===== src/rtl/instruction_fetch_stage_if.sv =====
// Fetch-stage bundle: redirect/hazard controls in, PC and IF/ID register out.
// Latency: none, wires only.
// Backpressure: Stall is the only hold signal; there is no ready/valid return path.
interface instruction_fetch_stage_if;
    logic        Stall;
    logic        Flush;
    logic        BranchTaken;
    logic [31:0] BranchTarget;
    logic        Jump;
    logic [31:0] JumpTarget;
    logic [31:0] PCAddress;
    logic [31:0] Instruction;
    logic [31:0] IFID_Instruction;
    logic [31:0] IFID_PCPlus4;
    logic        IFID_Valid;
    logic        Fault;
    logic [31:0] FetchCount;

    // Fetch stage side
    modport master (
        input  Stall, Flush, BranchTaken, BranchTarget, Jump, JumpTarget, Instruction,
        output PCAddress, IFID_Instruction, IFID_PCPlus4, IFID_Valid, Fault, FetchCount
    );

    // Hazard unit, later stages and instruction memory side
    modport slave (
        output Stall, Flush, BranchTaken, BranchTarget, Jump, JumpTarget, Instruction,
        input  PCAddress, IFID_Instruction, IFID_PCPlus4, IFID_Valid, Fault, FetchCount
    );
endinterface


===== src/rtl/instruction_fetch_stage.sv =====
// MIPS fetch stage: owns the PC, captures the memory word into IF/ID, halts on a bad PC.
// Latency: word at PC lands in IF/ID one edge after PCAddress = PC; first capture 2 edges after reset release.
// Backpressure: Stall holds PC, IF/ID and FetchCount unless a jump/branch redirect arrives the same cycle.
module instruction_fetch_stage #(
    parameter logic [31:0] RESET_VECTOR = 32'h0000_0000,
    parameter int          MEM_WORDS    = 1024,
    parameter logic [31:0] NOP_WORD     = 32'h0000_0000
) (
    input  logic                           Clk,
    input  logic                           Rst_n,
    instruction_fetch_stage_if.master      bus
);

    localparam logic [31:0] PC_MAX = 32'(MEM_WORDS * 4 - 4);

    typedef enum logic [1:0] {FILL, RUN, HALT} state_t;

    state_t      state, state_nxt;
    logic [31:0] pc, pc_plus4, pc_cand;
    logic [31:0] ifid_instr, ifid_pcplus4, fetch_count;
    logic        ifid_valid, fault;
    logic        redirect, advance, bad_pc;
    logic        load_pc, capture, bubble, set_fault;

    // Candidate next PC in priority order and its legality
    always_comb begin
        pc_plus4 = pc + 32'd4;
        redirect = bus.Jump | bus.BranchTaken;
        advance  = redirect | ~bus.Stall;
        if (bus.Jump)
            pc_cand = bus.JumpTarget;
        else if (bus.BranchTaken)
            pc_cand = bus.BranchTarget;
        else
            pc_cand = pc_plus4;
        bad_pc = (pc_cand[1:0] != 2'b00) || (pc_cand > PC_MAX);
    end

    // State register
    always_ff @(posedge Clk) begin
        if (!Rst_n)
            state <= FILL;
        else
            state <= state_nxt;
    end

    // Next state: FILL lasts one cycle, HALT only exits through reset
    always_comb begin
        state_nxt = state;
        case (state)
            FILL:    state_nxt = RUN;
            RUN:     if (advance && bad_pc) state_nxt = HALT;
            HALT:    state_nxt = HALT;
            default: state_nxt = FILL;
        endcase
    end

    // Per-state datapath controls
    always_comb begin
        load_pc   = 1'b0;
        capture   = 1'b0;
        bubble    = 1'b0;
        set_fault = 1'b0;
        if (state == RUN && advance) begin
            if (bad_pc) begin
                set_fault = 1'b1;
            end else begin
                load_pc = 1'b1;
                if (redirect || bus.Flush)
                    bubble = 1'b1;
                else
                    capture = 1'b1;
            end
        end
    end

    // PC, IF/ID register, fault flag and fetch counter
    always_ff @(posedge Clk) begin
        if (!Rst_n) begin
            pc           <= RESET_VECTOR;
            ifid_instr   <= NOP_WORD;
            ifid_pcplus4 <= 32'd0;
            ifid_valid   <= 1'b0;
            fault        <= 1'b0;
            fetch_count  <= 32'd0;
        end else begin
            if (load_pc)
                pc <= pc_cand;
            if (capture) begin
                ifid_instr   <= bus.Instruction;
                ifid_pcplus4 <= pc_plus4;
                ifid_valid   <= 1'b1;
                fetch_count  <= fetch_count + 32'd1;
            end else if (bubble || set_fault) begin
                ifid_instr <= NOP_WORD;
                ifid_valid <= 1'b0;
            end
            if (set_fault)
                fault <= 1'b1;
        end
    end

    assign bus.PCAddress        = pc;
    assign bus.IFID_Instruction = ifid_instr;
    assign bus.IFID_PCPlus4     = ifid_pcplus4;
    assign bus.IFID_Valid       = ifid_valid;
    assign bus.Fault            = fault;
    assign bus.FetchCount       = fetch_count;

endmodule


===== src/flat_wrapper.sv =====
// flat-port wrapper written by rule: the top's interface ports become plain ports
module instruction_fetch_stage_flat 
#(
    parameter logic [31:0] RESET_VECTOR = 32'h0000_0000,
    parameter int          MEM_WORDS    = 1024,
    parameter logic [31:0] NOP_WORD     = 32'h0000_0000
)
  (Clk, Rst_n, bus_Stall, bus_Flush, bus_BranchTaken, bus_BranchTarget, bus_Jump, bus_JumpTarget, bus_Instruction, bus_PCAddress, bus_IFID_Instruction, bus_IFID_PCPlus4, bus_IFID_Valid, bus_Fault, bus_FetchCount);
  instruction_fetch_stage_if bus_i ();
  input  logic Clk;
  input  logic Rst_n;
  input wire logic [$bits(bus_i.Stall)-1:0] bus_Stall;
  input wire logic [$bits(bus_i.Flush)-1:0] bus_Flush;
  input wire logic [$bits(bus_i.BranchTaken)-1:0] bus_BranchTaken;
  input wire logic [$bits(bus_i.BranchTarget)-1:0] bus_BranchTarget;
  input wire logic [$bits(bus_i.Jump)-1:0] bus_Jump;
  input wire logic [$bits(bus_i.JumpTarget)-1:0] bus_JumpTarget;
  input wire logic [$bits(bus_i.Instruction)-1:0] bus_Instruction;
  output wire logic [$bits(bus_i.PCAddress)-1:0] bus_PCAddress;
  output wire logic [$bits(bus_i.IFID_Instruction)-1:0] bus_IFID_Instruction;
  output wire logic [$bits(bus_i.IFID_PCPlus4)-1:0] bus_IFID_PCPlus4;
  output wire logic [$bits(bus_i.IFID_Valid)-1:0] bus_IFID_Valid;
  output wire logic [$bits(bus_i.Fault)-1:0] bus_Fault;
  output wire logic [$bits(bus_i.FetchCount)-1:0] bus_FetchCount;
  assign bus_i.Stall = bus_Stall;
  assign bus_i.Flush = bus_Flush;
  assign bus_i.BranchTaken = bus_BranchTaken;
  assign bus_i.BranchTarget = bus_BranchTarget;
  assign bus_i.Jump = bus_Jump;
  assign bus_i.JumpTarget = bus_JumpTarget;
  assign bus_i.Instruction = bus_Instruction;
  assign bus_PCAddress = bus_i.PCAddress;
  assign bus_IFID_Instruction = bus_i.IFID_Instruction;
  assign bus_IFID_PCPlus4 = bus_i.IFID_PCPlus4;
  assign bus_IFID_Valid = bus_i.IFID_Valid;
  assign bus_Fault = bus_i.Fault;
  assign bus_FetchCount = bus_i.FetchCount;
  instruction_fetch_stage #(.RESET_VECTOR(RESET_VECTOR), .MEM_WORDS(MEM_WORDS), .NOP_WORD(NOP_WORD)) u_core (.Clk(Clk), .Rst_n(Rst_n), .bus(bus_i));
endmodule

===== config.mk =====
export PLATFORM = ihp-sg13g2
export DESIGN_NAME = instruction_fetch_stage_flat
export DESIGN_NICKNAME = d
export VERILOG_FILES = /design/src/rtl/instruction_fetch_stage_if.sv /design/src/rtl/instruction_fetch_stage.sv /design/src/flat_wrapper.sv
export SDC_FILE = /design/constraint.sdc
export NUM_CORES = 1
export LEC_CHECK = 0
export ABC_AREA = 1
export BUFFER_PORTS_ARGS = -buffer_cell sg13g2_buf_2
export CAP_MARGIN = 20
export CORE_ASPECT_RATIO = 1.2
export CORE_UTILIZATION = 45
export DETAILED_ROUTE_END_ITERATION = 8
export GPL_ROUTABILITY_DRIVEN = 0
export HOLD_SLACK_MARGIN = 0.12
export PLACE_DENSITY = 0.71
export REMOVE_ABC_BUFFERS = 1
export SETUP_SLACK_MARGIN = 0.05
export SLEW_MARGIN = 20
export SYNTH_ARGS = -nofsm -noshare
export SYNTH_HDL_FRONTEND = slang
export SYNTH_SLANG_ARGS = --single-unit

===== constraint.sdc =====
create_clock -name Clk -period 6.4 [get_ports Clk]
set_input_delay 0.32 -clock Clk [delete_from_list [all_inputs] [get_ports Clk]]
set_output_delay 0.32 -clock Clk [all_outputs]
set_load 0.1 [all_outputs]

==> results_dict.tcl, run 1 <==
set metrics [dict create \
    design.die.area_um2 42300 \
    post-route-util_pct 61.9 \
    groute.usage.overall_pct 9.78 \
    clock-skew-final_ns 0.00750 \
    yosys.cell_types.count 28 \
    power-per-cell-area_nw_per_um2 127 \
    hold_viol_final 0 \
    dp_hpwl_um 24600 \
    rel_slew_slack_pct 82.2 \
    wl_metal4_um 652 \
    drt_first_pass_iters 4 \
    timing.critical_path.slowest_stage_cell "sg13g2_nand3_1" \
    final.setup.worst_slack_ns 2.36 \
    top_level_ports 232 \
    worst_setup_path_start_kind "flop" \
    worst_hold_path_type "in -> reg" \
    tap_cells 0 \
    largest_family_of_logic_cells_by_synthesized_area "simple AND/OR/NAND/NOR gates" \
    ys_seq_area_share_pct 49.5 \
    first_global_vias 7005 \
    highest_fanout_seen_on_the_critical_path 8 \
    clock_latency_ns 0.37 \
    numCtsBuffers 49 \
    cts_tree "built" \
    clock_sinks 132 \
    buffer_count_from_post_cts_setup_fixing 0 \
    post_synth_mux_area_share_pct 0 \
    post-route-period-util_pct 63.2 \
    crit_path_cell_trace "nand2_2, nor3_2, nand4_1, nor3_2, nand4_1, nor3_2, nand4_1, nor3_2, nand2_1, nand2_1, nand3_1, nand2b_1, nand2_1, nor2_2, nand3_1, nor2b_2, buf_1, buf_1, buf_1, buf_1, nand2_1, nand2_1, nor2_1" \
    synth.largest_area_cell "sg13g2_dfrbpq_1" \
    drc 0 \
    layoutNonFillerInstCount 1312 \
    criticalPathCategory "reg -> reg" \
    finalSetupViolations 0 \
    wl_per_cell_um 23.3 \
    cts_buffer_depth 3 \
    yosys.area_share.simple_pct 26.2 \
    crit_top_cell "sg13g2_nand2_1" \
    metal3_wirelength_um 13900 \
    synth.ff_latch_count 132 \
    drt_iter0_drc 258 \
    antennaDiodeCount 0 \
    critPathMaxStageDelay_ns 0.31 \
    cp.required_ns 6.65 \
    finalMaxSlewViolations 0 \
    yosys-top-cells-area "sg13g2_dfrbpq_1, sg13g2_nand2_1, sg13g2_a21oi_1" \
    floorplan.initialDensity_pct 45.5 \
    floorplan.die.height_um 222 \
    drv_fanout 1 \
    number_of_antenna_violations_at_the_first_check_in_global_routing 0 \
    core_region_area_um2 28700 \
    period_needed_ns 4.04 \
    worst_ir_drop_vdd_mv 6.70 \
    synth_compound_area_share_pct 12.6 \
    routed_wl_um 30600 \
    synth_cells 865 \
    buffer_ports.inserted 231 \
    clkSlewWorstSetupHoldPaths_ns 0.02 \
    routed_vias_inst 5.15 \
    preCtsSetupSlack_ns 2.35 \
    netlist.area_leader.share_pct 49.5 \
    area.growth.synth_to_final_pct 36.1 \
    path_delay_family "simple AND/OR/NAND/NOR gates" \
    grt_first_pass_wirelength_um 47000 \
    run_status "complete, but fails checks" \
    vias 6755 \
    overflow 0 \
    num-nets-final 1412 \
    wl_metal2_um 16100 \
    setup_repair_after_global_routing_missed_its_margin "no" \
    route.top_layer_used "Metal5" \
    grt_start_max_net_pins 17 \
    drive_above_1_share_pct 26.6 \
    fin_tns_setup_ns 0 \
    syn_area_per_cell_um2 15.1 \
    critical_path.endpoint_type "flop" \
    mapped_cell_area_um2 13100 \
    count_of_nets_left_with_antenna_violations_after_detail_routing 0 \
    tightestPinTransition_ns 0.447 \
    synth.yosys.warnings 1 \
    placedCellCount 1242 \
    max_freq_mhz 247 \
    num_rows 49 \
    violations "fanout limit" \
    worst_ep_arrival_time_ns 4.29 \
    worst-path-buf-inv 4 \
    chipWidth_um 191 \
    clock_tree.htree_level_count 5 \
    cellLeakagePower_nw 789 \
    synthXorXnorAreaFrac_pct 3.44 \
    timing.max_cap.violations 0 \
    clockRootBuffer "sg13g2_buf_8" \
]
==> layer usage <==
| layer | GRT usage (%) | vias up |
|---|---|---|
| Metal4 | 0.0640 | 2 |
| Metal5 | 0 | - |
| Metal1 | - | 3670 |
| Metal3 | 15.7 | 100 |
| Metal2 | 24.3 | 2983 |
==> tightest hold or removal path, stage by stage <==
cell and delay, ns:
sg13g2_buf_2 0.06, sg13g2_nand2_1 0.04, sg13g2_a21oi_1 0.05
==> timing repair <==
action | in CTS | in global routing
endpoints found under the hold margin | 17 | 0
endpoints found under the setup margin | 0 | 0
resized for setup | 0 | 0
hold buffers | 17 | 0
==> cells in the final DEF (no fill, tap or decap), drive strengths merged, types with 15 or more instances in the layout <==
master	count
and3	23
nand2b	15
nand2	246
o21ai	33
nor2	38
a21oi	117
tiehi	132
buf	349
inv	85
xnor2	22
dfrbpq	132
nor3	34
dlygate4sd3	17
nand3	26
==> flip-flops by register name, summed over array words and instances (netlist names) <==
signal                       flops
u_core.bus.FetchCount           32
u_core.bus.IFID_Instruction     32
u_core.bus.IFID_PCPlus4         32
u_core.bus.PCAddress            32
u_core.state                     2
u_core.bus.Fault                 1
u_core.bus.IFID_Valid            1
==> metrics by stage <==
stage | area [um2] | power (mW) | hold WS (ns)
3_3_place_gp | 16000 | 1.21 | 0.273
3_5_place_dp | 16000 | 1.21 | 0.274
6_report | 17800 | 2.26 | 0.140
5_1_grt | 17800 | 2.32 | 0.122
2_1_floorplan | 13400 | 1.17 | 0.282
4_1_cts | 17800 | 2.27 | 0.122
==> layout make-up <==
class | instances | area [um2]
multi-input cells | 597 | 5520
fillers | 1522 | 10900
flip-flops and latches | 132 | 6470
clock buffers | 49 | 1500
inverters | 81 | 441
tie cells | 132 | 958
repair buffers | 317 | 2870
clock inverters | 4 | 21.8
==> power by group <==
part	switching [mW]	internal [mW]	total [mW]
Combinational	0.0520	0.0362	0.0883
Sequential	0.000446	1.12	1.12
Clock	0.306	0.742	1.05
Total	0.359	1.90	2.26
==> synth_stat cells <==
| master | n |
|---|---|
| sg13g2_buf_1 | 42 |
| sg13g2_a21oi_2 | 30 |
| sg13g2_nand4_1 | 12 |
| sg13g2_tiehi | 1 |
| sg13g2_and2_1 | 2 |
| sg13g2_a22oi_1 | 11 |
| sg13g2_nor3_1 | 29 |
| sg13g2_nor2_1 | 37 |
| sg13g2_nand2_1 | 215 |
| sg13g2_nand2_2 | 31 |
| sg13g2_xor2_1 | 9 |
| sg13g2_buf_16 | 4 |
| sg13g2_nor2_2 | 1 |
| sg13g2_xnor2_1 | 22 |
| sg13g2_inv_1 | 81 |
| sg13g2_and3_1 | 23 |
| sg13g2_dfrbpq_1 | 132 |
| sg13g2_buf_2 | 2 |
| sg13g2_nor2b_1 | 6 |
| sg13g2_nor3_2 | 5 |
| sg13g2_buf_4 | 1 |
| sg13g2_nand2b_1 | 15 |
| sg13g2_nor2b_2 | 2 |
| sg13g2_nand3_1 | 26 |
| sg13g2_buf_8 | 5 |
| sg13g2_o21ai_1 | 33 |
| sg13g2_nor4_1 | 1 |
| sg13g2_a21oi_1 | 87 |
==> kinds of logic after synthesis <==
family	after synthesis
other cells	1
simple gates	405
compound gates	161
buf+inv	135
flops	132
xor+xnor	31
==> path summary, 6_finish.rpt <==
| check | cells past startpoint | from | slack (ns) | end |
|---|---|---|---|---|
| worst max register to register | 23 | u_core.bus.PCAddress[2] | 2.36 | u_core.bus.FetchCount[8] |
| worst min register to register | 1 | u_core.bus.IFID_PCPlus4[23] | 0.28 | u_core.bus.IFID_PCPlus4[23] |
| worst min-delay path | 3 | bus_Instruction[27] | 0.14 | u_core.bus.IFID_Instruction[27] |
| worst max-delay path | 23 | u_core.bus.PCAddress[2] | 2.36 | u_core.bus.FetchCount[8] |
(Power assumes the default switching activity.)
==> inputs of run 2 (changes only) <==
- clock period: 6.4 -> 3.8 ns (I/O delays scaled with it)
==> results_dict.tcl, run 2 (synthesized netlist as in run 1, its figures left out) <==
set metrics [dict create \
    finalMaxSlewViolations 0 \
    design.die.area_um2 42300 \
    crit_top_cell "sg13g2_nand2_1" \
    floorplan.die.height_um 222 \
    routed_vias_inst 5.11 \
    number_of_antenna_violations_at_the_first_check_in_global_routing 0 \
    layout.cells.most_common "sg13g2_buf_2" \
    min_from "bus_JumpTarget[11]" \
    num-nets-final 1453 \
    power.share.sequential_pct 49.4 \
    filler_cell_count 1494 \
    num_rows 49 \
    sw_frac_of_total_pct 16.0 \
    worst_setup_path_start_kind "flop" \
    p_int_mw 3.21 \
    tightestPinTransition_ns 0.490 \
    timing.critical_path.slowest_stage_cell "sg13g2_dlygate4sd3_1" \
    worst-path-buf-inv 5 \
    clkSlewWorstSetupHoldPaths_ns 0.03 \
    setup_repair_after_global_routing_missed_its_margin "no" \
    top_level_ports 232 \
    worst_ir_drop_vdd_mv 3.41 \
    routed_wl_um 32100 \
    placedCellCount 1249 \
    crit_start "u_core.bus.PCAddress[2]" \
    criticalPathCategory "reg -> reg" \
    vias 6914 \
    period_needed_ns 3.41 \
    clock_latency_ns 0.37 \
    count_of_nets_left_with_antenna_violations_after_detail_routing 0 \
    buffer_ports.inserted 231 \
    chipWidth_um 191 \
    worst_ep_arrival_time_ns 3.66 \
    wl_per_cell_um 23.7 \
    hold_viol_final 0 \
    worst_hold_path_type "in -> reg" \
    cellLeakagePower_nw 764 \
    numCtsBuffers 49 \
    pwr-share-comb_pct 4.3 \
    floorplan.initialDensity_pct 45.5 \
    first_global_vias 7040 \
    groute.usage.overall_pct 10.0 \
    drt_iter0_drc 287 \
    tap_cells 0 \
    pwr-share-clk_pct 46.2 \
    drive_above_1_share_pct 26.3 \
    violations "fanout limit" \
    cp.required_ns 4.05 \
    power-per-cell-area_nw_per_um2 209 \
    core_region_area_um2 28700 \
    drv_fanout 1 \
    clock-skew-final_ns 0.0132 \
    path_delay_family "simple AND/OR/NAND/NOR gates" \
    highest_fanout_seen_on_the_critical_path 8 \
    clock_tree.htree_level_count 5 \
    overflow 0 \
    cts_tree "built" \
    timing.max_cap.violations 0 \
    critPathMaxStageDelay_ns 0.39 \
    clockRootBuffer "sg13g2_buf_8" \
    layoutNonFillerInstCount 1353 \
    worst_r2r_startpoint "u_core.bus.PCAddress[2]" \
    post_dp_cell_area_um2 16100 \
    grt_start_max_net_pins 17 \
    dp_hpwl_um 24400 \
    run_status "complete, but fails checks" \
    clock_sinks 132 \
    net-switching-power_mw 0.612 \
    antennaDiodeCount 0 \
    layout_common_cells "sg13g2_buf_2, sg13g2_nand2_1, sg13g2_dfrbpq_1, sg13g2_tiehi, sg13g2_a21oi_1" \
    area.growth.synth_to_final_pct 40.2 \
    rel_slew_slack_pct 80.5 \
    finalSetupViolations 0 \
    post-route-period-util_pct 89.7 \
    drc 0 \
    final_instance_area_um2 18300 \
    max_freq_mhz 293 \
    grt_first_pass_wirelength_um 48300 \
    cts_buffer_depth 3 \
    drt_first_pass_iters 4 \
    critical_path.endpoint_type "flop" \
]
[run 2: worst paths after layout]
check	to	slack, ns	cells past startpoint
hold reg to reg	u_core.bus.IFID_PCPlus4[29]	0.28	1
hold / removal	u_core.bus.PCAddress[11]	0.14	5
setup reg to reg	u_core.bus.IFID_Instruction[14]	0.39	25
setup / recovery	u_core.bus.IFID_Instruction[14]	0.39	25
[run 2: metrics by stage]
stage	hold slack, ns	worst slack [ns]	setup TNS [ns]	power, mW	utilization [%]
after detailed placement	0.276	0.289	0	2.04	55.9
after CTS	0.121	0.102	0	3.83	63.5
after floorplan	0.276	-0.733	-62.70	1.97	-
final	0.137	0.390	0	3.82	63.8
after global routing	0.136	0.0135	0	3.92	63.8
after global placement	0.272	0.561	0	2.04	55.9
[run 2: final cells by class]
| cell class | instances | area [um2] | area share [%] |
|---|---|---|---|
| Sequential cell | 132 | 6470 | 35.3 |
| Multi-Input combinational cell | 597 | 5520 | 30.1 |
| Timing Repair Buffer | 358 | 3410 | 18.6 |
| Clock buffer | 49 | 1500 | 8.21 |
| Tie cell | 132 | 958 | 5.23 |
| Inverter | 81 | 441 | 2.41 |
| Clock inverter | 4 | 21.8 | 0.119 |
[run 2: timing repair]
action                                  4_1_cts  5_1_grt
gates resized for setup                       0        3
hold buffers                                 40        0
endpoints found under the hold margin        37        0
setup buffers                                 0       11
endpoints found under the setup margin        0       32
[run 2: per-layer routing]
layer | routed length (um) | GRT usage (%)
Metal5 | 0 | 0
Metal2 | 17200 | 25.1
Metal3 | 14200 | 15.8
Metal4 | 751 | 0.149
[run 2: power groups by stage]
stage | logic, mW | clock network (mW) | registers (mW)
2_1_floorplan | 0.0597 | 0 | 1.91
3_3_place_gp | 0.135 | 0 | 1.90
3_5_place_dp | 0.136 | 0 | 1.90
4_1_cts | 0.160 | 1.78 | 1.89
5_1_grt | 0.182 | 1.85 | 1.89
6_report | 0.166 | 1.77 | 1.89
[run 2: worst register-to-register path: cells and delay by family, from the launching register on]
| kind | cells | stage delay (ns) |
|---|---|---|
| AOI/OAI and AO/OA | 1 | 0.09 |
| DFF | 1 | 0.23 |
| and+or+nand+nor | 19 | 2.01 |
| buffers and inverters | 5 | 0.96 |
==> inputs of run 3 (changes only) <==
- CORE_MARGIN: unset -> 20
- REMOVE_ABC_BUFFERS: 1 -> unset
==> results_dict.tcl, run 3 (synthesized netlist as in run 1, its figures left out) <==
set metrics [dict create \
    floorplan.die.height_um 227 \
    design.die.area_um2 44300 \
    register_area_um2 6470 \
    num-nets-final 1437 \
    grt_first_pass_wirelength_um 49600 \
    numCtsBuffers 49 \
    power-per-cell-area_nw_per_um2 211 \
    area.growth.synth_to_final_pct 38.7 \
    critical_path.endpoint_type "flop" \
    wl_per_cell_um 24.1 \
    setup_repair_after_global_routing_missed_its_margin "no" \
    worst_r2r_startpoint "u_core.bus.PCAddress[2]" \
    finalMaxSlewViolations 0 \
    highest_fanout_seen_on_the_critical_path 8 \
    drc 0 \
    routed_vias_inst 5.21 \
    clockRootBuffer "sg13g2_buf_8" \
    fin_tns_setup_ns 0 \
    dp_hpwl_um 24600 \
    top_level_ports 232 \
    final_instance_area_um2 18100 \
    ctsResizeCount 0 \
    finalSetupViolations 0 \
    filler_cell_count 1446 \
    worst_ep_arrival_time_ns 3.62 \
    cts_tree "built" \
    drv_fanout 1 \
    antennaDiodeCount 0 \
    count_of_nets_left_with_antenna_violations_after_detail_routing 0 \
    drt_iter0_drc 322 \
    reg2reg_slack_ns 0.41 \
    period_needed_ns 3.39 \
    first_global_vias 7113 \
    buffer_ports.inserted 231 \
    criticalPathCategory "reg -> reg" \
    rel_slew_slack_pct 84.5 \
    clock_latency_ns 0.38 \
    max_freq_mhz 295 \
    clkSlewWorstSetupHoldPaths_ns 0.02 \
    core_region_area_um2 28100 \
    vias 6970 \
    multi_input_comb_area_um2 5520 \
    post-route-util_pct 64.5 \
    post_dp_cell_area_um2 16000 \
    number_of_antenna_violations_at_the_first_check_in_global_routing 0 \
    worst_setup_path_start_kind "flop" \
    routed_wl_um 32200 \
    clock_sinks 132 \
    overflow 0 \
    worst_hold_path_type "in -> reg" \
    drt_first_pass_iters 4 \
    groute.usage.overall_pct 9.81 \
    crit-reg2reg-capture "u_core.bus.FetchCount[28]" \
    violations "fanout limit" \
    min_from "bus_JumpTarget[8]" \
    tightestPinTransition_ns 0.388 \
    rr_worst_depth 24 \
    cp.required_ns 4.03 \
    layout.cells.most_common "sg13g2_buf_2" \
    timing.max_cap.violations 0 \
    tap_cells 0 \
    clock_tree.htree_level_count 5 \
    run_status "complete, but fails checks" \
    cellLeakagePower_nw 741 \
    timing.hold.worst_endpoint "u_core.bus.PCAddress[8]" \
    clock-skew-final_ns 0.0176 \
    worst_ir_drop_vdd_mv 5.81 \
    grt_start_max_net_pins 17 \
    post-route-period-util_pct 89.2 \
    hold_path_depth 5 \
    layout_common_cells "sg13g2_buf_2, sg13g2_nand2_1, sg13g2_dfrbpq_1, sg13g2_tiehi, sg13g2_a21oi_1" \
    cts_buffer_depth 3 \
    chipWidth_um 196 \
    drive_above_1_share_pct 26.2 \
    floorplan.initialDensity_pct 46.5 \
    num_rows 48 \
    hold_viol_final 0 \
]
run 3: changes by cell type in the layout (fill, tap and decap cells not counted), sizes merged:
cell         delta
buf            -11
dlygate4sd3     -5
run 3: through the flow:
stage                     power (mW)  hold WS [ns]  instances  setup WS [ns]
after global routing            3.93         0.138       1337         0.0518
final                           3.82         0.136       1337          0.410
after global placement          2.04         0.272       1247          0.626
after floorplan                 1.98         0.269        996          0.688
after detailed placement        2.04         0.274       1247          0.400
after CTS                       3.83         0.125       1335          0.309
run 3: metal layers:
metal	global-route usage, %	wire (um)	vias up
Metal3	14.3	13300	135
Metal5	0	0	-
Metal2	26.3	18000	3118
Metal4	0.0101	863	0
Metal1	-	-	3717
run 3: where the power goes:
part	switching, mW	total, mW	internal (mW)
Sequential	0.000713	1.89	1.89
Clock	0.516	1.77	1.25
Combinational	0.0922	0.164	0.0713
Total	0.609	3.82	3.21
run 3: timing repair:
action,4_1_cts,5_1_grt
hold endpoints to repair,35,0
hold buffers,35,0
endpoints found under the setup margin,0,48
setup buffers,0,2
run 3: area by class of cell:
type                            instances  share of cell area (%)
Sequential cell                       132                    35.7
Multi-Input combinational cell        597                    30.4
Inverter                               81                    2.43
Clock buffer                           49                    8.30
Clock inverter                          4                   0.120
Tie cell                              132                    5.28
Timing Repair Buffer                  342                    17.8
run 3: worst max-delay path by stage:
stage	end	depth (start not counted)	slack, ns	startpoint
6_report	u_core.bus.FetchCount[28]	24	0.41	u_core.bus.PCAddress[2]
4_1_cts	u_core.bus.FetchCount[28]	23	0.31	u_core.bus.PCAddress[2]
3_3_place_gp	u_core.bus.FetchCount[18]	19	0.63	u_core.bus.PCAddress[2]
2_1_floorplan	u_core.bus.FetchCount[22]	22	0.69	u_core.bus.PCAddress[4]
3_5_place_dp	u_core.bus.FetchCount[28]	23	0.40	u_core.bus.PCAddress[2]
5_1_grt	u_core.bus.FetchCount[28]	24	0.05	u_core.bus.PCAddress[2]
run 3: worst max-delay path, stage by stage (launching register included):
cell	delay, ns
sg13g2_dfrbpq_1	0.23
sg13g2_nand2_2	0.10
sg13g2_nor3_2	0.17
sg13g2_nand4_1	0.24
sg13g2_nor3_2	0.25
sg13g2_nand4_1	0.16
sg13g2_buf_2	0.12
sg13g2_nor3_2	0.11
sg13g2_buf_1	0.18
sg13g2_nand3_1	0.15
sg13g2_nor2_1	0.10
sg13g2_nand2_1	0.08
sg13g2_nand2_1	0.05
sg13g2_nand2_1	0.05
sg13g2_nand2b_1	0.05
sg13g2_nand2_1	0.05
sg13g2_nor3_1	0.10
sg13g2_nand2_1	0.09
sg13g2_nor2b_2	0.07
sg13g2_nand3_1	0.11
sg13g2_nor2b_2	0.20
sg13g2_buf_1	0.19
sg13g2_buf_1	0.27
sg13g2_nand2_2	0.10
sg13g2_a21oi_2	0.07
